`src/rtl/icache_refill_unit.sv`:
```
// Refill engine for the instruction cache. It takes one miss at a time, reads the whole line from
// the memory bus beat by beat, and then writes the line into the data array in a single cycle.
module icache_refill_unit #(
  parameter int ICACHE_DATA_WIDTH  = 256,
  parameter int ICACHE_INTEX_WIDTH = 6,
  parameter int MEM_DATA_WIDTH     = 64,
  parameter int ADDR_WIDTH         = 32
) (
  input  logic                          clk_i,
  input  logic                          rst_i,
  input  logic                          miss_valid_i,
  output logic                          miss_ready_o,
  input  logic [ADDR_WIDTH-1:0]         miss_addr_i,
  output logic                          mem_req_valid_o,
  input  logic                          mem_req_ready_i,
  output logic [ADDR_WIDTH-1:0]         mem_req_addr_o,
  input  logic                          mem_rsp_valid_i,
  input  logic [MEM_DATA_WIDTH-1:0]     mem_rsp_data_i,
  input  logic                          mem_rsp_err_i,
  output logic [ICACHE_INTEX_WIDTH-1:0] icache_index_o,
  output logic [ICACHE_DATA_WIDTH-1:0]  icache_wdata_o,
  output logic                          icache_wen_o,
  output logic                          refill_done_o,
  output logic                          refill_err_o
);

  localparam int BEATS = ICACHE_DATA_WIDTH / MEM_DATA_WIDTH;
  localparam int OFS   = $clog2(ICACHE_DATA_WIDTH / 8);
  localparam int CNT_W = (BEATS > 1) ? $clog2(BEATS) : 1;
  localparam logic [CNT_W-1:0]      LAST_BEAT = CNT_W'(BEATS - 1);
  localparam logic [ADDR_WIDTH-1:0] OFS_MASK  = ADDR_WIDTH'((64'd1 << OFS) - 64'd1);

  typedef enum logic [1:0] {IDLE, REQ, FILL, WRITE} state_t;

  state_t                    state_reg, state_next;
  logic [CNT_W-1:0]          beat_cnt_reg, beat_cnt_next;
  logic                      err_reg, err_next;
  logic [ADDR_WIDTH-1:0]     addr_reg, addr_next;
  logic [MEM_DATA_WIDTH-1:0] slot_reg [BEATS];
  logic                      beat_fire;

  assign beat_fire = (state_reg == FILL) && mem_rsp_valid_i;

  always_ff @(posedge clk_i) begin
    if (!rst_i) begin
      state_reg    <= IDLE;
      beat_cnt_reg <= '0;
      err_reg      <= 1'b0;
      addr_reg     <= '0;
    end else begin
      state_reg    <= state_next;
      beat_cnt_reg <= beat_cnt_next;
      err_reg      <= err_next;
      addr_reg     <= addr_next;
    end
  end

  always_comb begin
    state_next    = state_reg;
    beat_cnt_next = beat_cnt_reg;
    err_next      = err_reg;
    addr_next     = addr_reg;
    case (state_reg)
      IDLE: begin
        if (miss_valid_i) begin
          addr_next     = miss_addr_i & ~OFS_MASK;
          err_next      = 1'b0;
          beat_cnt_next = '0;
          state_next    = REQ;
        end
      end
      REQ: begin
        if (mem_req_ready_i) state_next = FILL;
      end
      FILL: begin
        if (mem_rsp_valid_i) begin
          err_next = err_reg | mem_rsp_err_i;
          // Counter parks on the last slot rather than wrapping.
          if (beat_cnt_reg == LAST_BEAT) state_next = WRITE;
          else beat_cnt_next = beat_cnt_reg + CNT_W'(1);
        end
      end
      WRITE: state_next = IDLE;
      default: state_next = IDLE;
    endcase
  end

  // Each line slot is captured only on the beat whose sequence number matches its position.
  genvar gi;
  generate
    for (gi = 0; gi < BEATS; gi++) begin : g_slot
      always_ff @(posedge clk_i) begin
        if (!rst_i) slot_reg[gi] <= '0;
        else if (beat_fire && (beat_cnt_reg == CNT_W'(gi))) slot_reg[gi] <= mem_rsp_data_i;
      end
      assign icache_wdata_o[gi*MEM_DATA_WIDTH +: MEM_DATA_WIDTH] = slot_reg[gi];
    end
  endgenerate

  assign miss_ready_o    = (state_reg == IDLE);
  assign mem_req_valid_o = (state_reg == REQ);
  assign mem_req_addr_o  = addr_reg;
  assign icache_index_o  = addr_reg[OFS +: ICACHE_INTEX_WIDTH];
  assign icache_wen_o    = (state_reg == WRITE) && !err_reg;
  assign refill_done_o   = (state_reg == WRITE) && !err_reg;
  assign refill_err_o    = (state_reg == WRITE) && err_reg;

endmodule
```
`config.mk`:
```
export PLATFORM = ihp-sg13g2
export DESIGN_NAME = icache_refill_unit
export DESIGN_NICKNAME = d
export VERILOG_FILES = /design/src/rtl/icache_refill_unit.sv
export SDC_FILE = /design/constraint.sdc
export NUM_CORES = 1
export LEC_CHECK = 0
export BUFFER_PORTS_ARGS = -buffer_cell sg13g2_buf_2
export CAP_MARGIN = 30
export CORE_ASPECT_RATIO = 1.1
export CORE_UTILIZATION = 57
export DETAILED_ROUTE_END_ITERATION = 12
export PLACE_DENSITY = 0.88
export SLEW_MARGIN = 20
export SYNTH_ARGS = -nofsm -noshare
export SYNTH_HDL_FRONTEND = slang
export SYNTH_SLANG_ARGS = --single-unit
```
`constraint.sdc`:
```
create_clock -name clk_i -period 3.1 [get_ports clk_i]
set_input_delay 0.465 -clock clk_i [delete_from_list [all_inputs] [get_ports clk_i]]
set_output_delay 0.465 -clock clk_i [all_outputs]
set_load 0.005 [all_outputs]
```
* Word-level counts from Yosys, hierarchy flattened
Memories as Yosys holds them, arrays and structs flattened.
Index checks and enable logic that the tools add are counted.
** Operators by class
- $add $sub $neg :: 1
- Eq/ne operators :: 11
- Muxes and demuxes :: 29
- Bitwise gates (word level) :: 5
- Reduce and logical (&&, ||, !) cells :: 15
** Operators by type and width (number)
- $mux 64 :: 4
- $mux 1 :: 15
- $mux 2 :: 7
- $eq 2x2->1 const B :: 4
- $pmux 2 s4 :: 1
- $reduce_and 4->1 :: 2
- $logic_and 1x1->1 :: 7
- $ne 2x2->1 const B :: 3
- $or 1x1->1 :: 5
- $eq 2x1->1 const B :: 2
- $logic_not 2->1 :: 2
- $ne 2x1->1 const B :: 2
- $pmux 2 s2 :: 1
- $reduce_and 3->1 :: 1
- $add 2x1->2 const B :: 1
- $pmux 1 s2 :: 1
- $reduce_and 2->1 :: 1
- $reduce_bool 2->1 :: 1
- $logic_not 1->1 :: 1
** Word-level totals
- Register bits after elaboration :: 32
- Bits in writable memories :: 256
- Output and inout bits :: 299
- Memories :: 1
** Memory list
- slot_reg :: depth 4, bits a word 64, rd ports 4, clocked after memory_dff 0, write ports 4, line 39 : logic [MEM_DATA_WIDTH-1:0] slot_reg [BEATS];

* Longest topological paths before layout
- Word-level depth :: 7
- Mapped depth :: 7
- Mapped depth without buffers :: 4

* Worst setup path before layout
No wires, ideal clock.
- Kind :: input -> register
- Start point :: input rst_i
- End point :: memory slot_reg[0][0]
- Setup time :: 122 ps
- Arrival :: 1179 ps
- Required time :: 2978 ps
- Path slack :: 1799 ps
- Stages :: 6
- Buffers on the path :: 3
- Cells stage by stage :: buf_4 -> nand3_1 -> nor4_2 -> buf_8 -> buf_8 -> mux2_1
** RTL lines
- start: declaration :: line 10 : input logic rst_i,
- end: declaration :: line 39

==> results_dict.tcl <==
set metrics [dict create \
    largest_reg_flops 256 \
    fin_skew_ps 8.25 \
    grt_overflow 0 \
    pre_cts_ws_ps 854 \
    setup_ws_ps 1260 \
    maxSlewViolCount 0 \
    htree_levels 3 \
    cts.sinks 288 \
    max_freq_mhz 545 \
    insertion_delay_ps 300 \
    ctsRootBufferMaster "buf_8" \
    ant_nets 0 \
    worst_slew_margin_rel 0.817 \
    hold_class "register to register" \
    leakagePower_nw 827 \
    cts_buffers 45 \
    syn_inst 1009 \
    period_share 0.592 \
    netlist_top_cells_area "dfrbpq_1 (60%), mux2_1 (20%), and2_1 (9.9%), buf_8 (2.9%), buf_1 (1.4%)" \
    drv_fanout 0 \
    yosys.area.top_type "dfrbpq_1" \
    final.setup.tns_ps 0 \
    taps 0 \
    outcome "complete, no violations" \
    yosysSeqAreaShare 0.604 \
    drc_errors 0 \
    use_metal2 0.305 \
    syn_to_final_growth_pct 31.4 \
    synth.avg_cell_area_um2 23.1 \
    core-area_um2 40000 \
    design.die.area_um2 56400 \
    ys_types 24 \
    finalCriticalPeriod_ps 1840 \
    rows 55 \
    layout.nets 1860 \
    drive_above_1_share 0.256 \
    grtUsagemetal4 0.00191 \
    grt_pass1_vias 10000 \
    use_metal3 0.185 \
    wl_metal3_um 23100 \
    synth_common_cells "dfrbpq_1 (288), mux2_1 (257), and2_1 (256), buf_1 (46)" \
    final_area_um2 30700 \
    criticalPathCategory "input pin to register" \
    ir_drop_v 0.00513 \
    cts_tree "built" \
    drt-metal2-wl_um 28400 \
    antenna_found_initial 0 \
    grt.busiest_layer "Metal2" \
    start_kind "input pin" \
    dp_hpwl_um 40600 \
    drtPass1Iterations 4 \
    ctsResizeCount 0 \
    grt_use_total 0.120 \
    cap_violations 0 \
    synthFlopType "dfrbpq_1" \
    grt_pass1_wl_um 78000 \
    gp_congestion 0.621 \
    drt_wl_total_um 52900 \
    hold_viol_final 0 \
    fp.dieH_um 247 \
    num_antenna_cells 0 \
    synth.most_common_cell "dfrbpq_1" \
    endpoint_kind "register" \
    pin_count 401 \
    critPathRequiredTime_ps 3280 \
    multi_input_area_um2 8050 \
    placed_area_um2 28700 \
    worst_pin_slew_ps 458 \
    synth_top_area_share 0.604 \
    path_max_fanout 8 \
    synth.yosys.warnings 1 \
    finalSetupViolations 0 \
    die_x_um 228 \
    place.port_buffers 390 \
    cts_setup_buffers 0 \
    rsz0062_at_grt "false" \
    dr_wl_metal4_um 1330 \
    via_per_inst 5.25 \
    start_util 0.583 \
    wire_per_inst_um 30.0 \
    drtIter0Drc 485 \
    n_fill_cell 1510 \
    clk_pin_slew_ps 20 \
    yosys_register_bits 288 \
    utilization 0.767 \
    vias 9246 \
    power.density_nw_per_um2 279 \
    syn_area_um2 23300 \
    cts_hold_buf 0 \
    grt_start_max_net_pins 9 \
    seq_area_um2 14100 \
    hold_ws_ps 307 \
    ctsLongestPathBuffers 3 \
    arrival_ps 2020 \
]
-- per-stage QoR --
| stage | total power, mW | instances |
|---|---|---|
| after global routing | 8.72 | 1760 |
| after CTS | 8.55 | 1760 |
| final | 8.55 | 1760 |
| after floorplan | 5.28 | 1300 |
| after detailed placement | 5.41 | 1711 |
| after global placement | 5.41 | 1711 |
-- where the power goes --
group	switching (mW)	internal [mW]
registers	0.0177	5.09
clock network	1.08	2.08
logic	0.183	0.0984
total	1.28	7.27
-- cells by family after synthesis --
| group | after synthesis | synth area share |
|---|---|---|
| flops | 288 | 0.604 |
| simple gates | 307 | 0.121 |
| other cells | 2 | 0.000622 |
| compound gates | 61 | 0.0242 |
| buf+inv | 94 | 0.0505 |
| mux | 257 | 0.200 |
-- final timing paths --
check                                        start                  to  slack (ps)  cells past startpoint
worst max-delay path                         rst_i     slot_reg[0][36]        1260                      7
worst min-delay path            mem_req_addr_o[31]  mem_req_addr_o[31]         310                      2
worst max register to register        state_reg[0]     slot_reg[0][36]        1460                      5
worst min register to register  mem_req_addr_o[31]  mem_req_addr_o[31]         310                      2
-- worst max-delay path: stages --
cell	delay, ps
buf_2	90
buf_1	170
nand3_1	180
nor4_2	400
buf_2	250
buf_1	250
mux2_1	220
-- layer usage --
metal | up-vias | part of all wire
Metal1 | 4829 | -
Metal2 | 4263 | 0.54
Metal3 | 154 | 0.44
Metal4 | 0 | 0.025
Metal5 | - | 0
-- final cells by class --
type                       count  share of cell area
multi-input combinational    625               0.262
inverter                       6             0.00106
clock buffer                  49              0.0660
sequential                   288               0.460
timing repair buffer         499               0.142
tie                          293              0.0693
-- cells in the final DEF, fill, tap and decap left out --
cell / netlist / routed
nor2b_1: 3 / 3
buf_1: 46 / 100
mux2_1: 257 / 257
buf_2: 11 / 399
nor4_2: 1 / 1
buf_8: 29 / 9
a21oi_1: 30 / 30
or2_1: 2 / 2
tiehi: 1 / 288
and2_1: 256 / 256
dfrbpq_1: 288 / 288
nor3_2: 2 / 2
nand3b_1: 1 / 1
nand4_1: 1 / 1
a221oi_1: 2 / 2
inv_1: 6 / 6
nor2_1: 2 / 2
nand2_1: 2 / 2
tielo: 1 / 5
o21ai_1: 29 / 29
buf_16: 0 / 40
nand3_1: 30 / 30
and3_1: 2 / 2
nand2b_1: 5 / 5
Note: power is estimated with default switching activity, not from simulation.
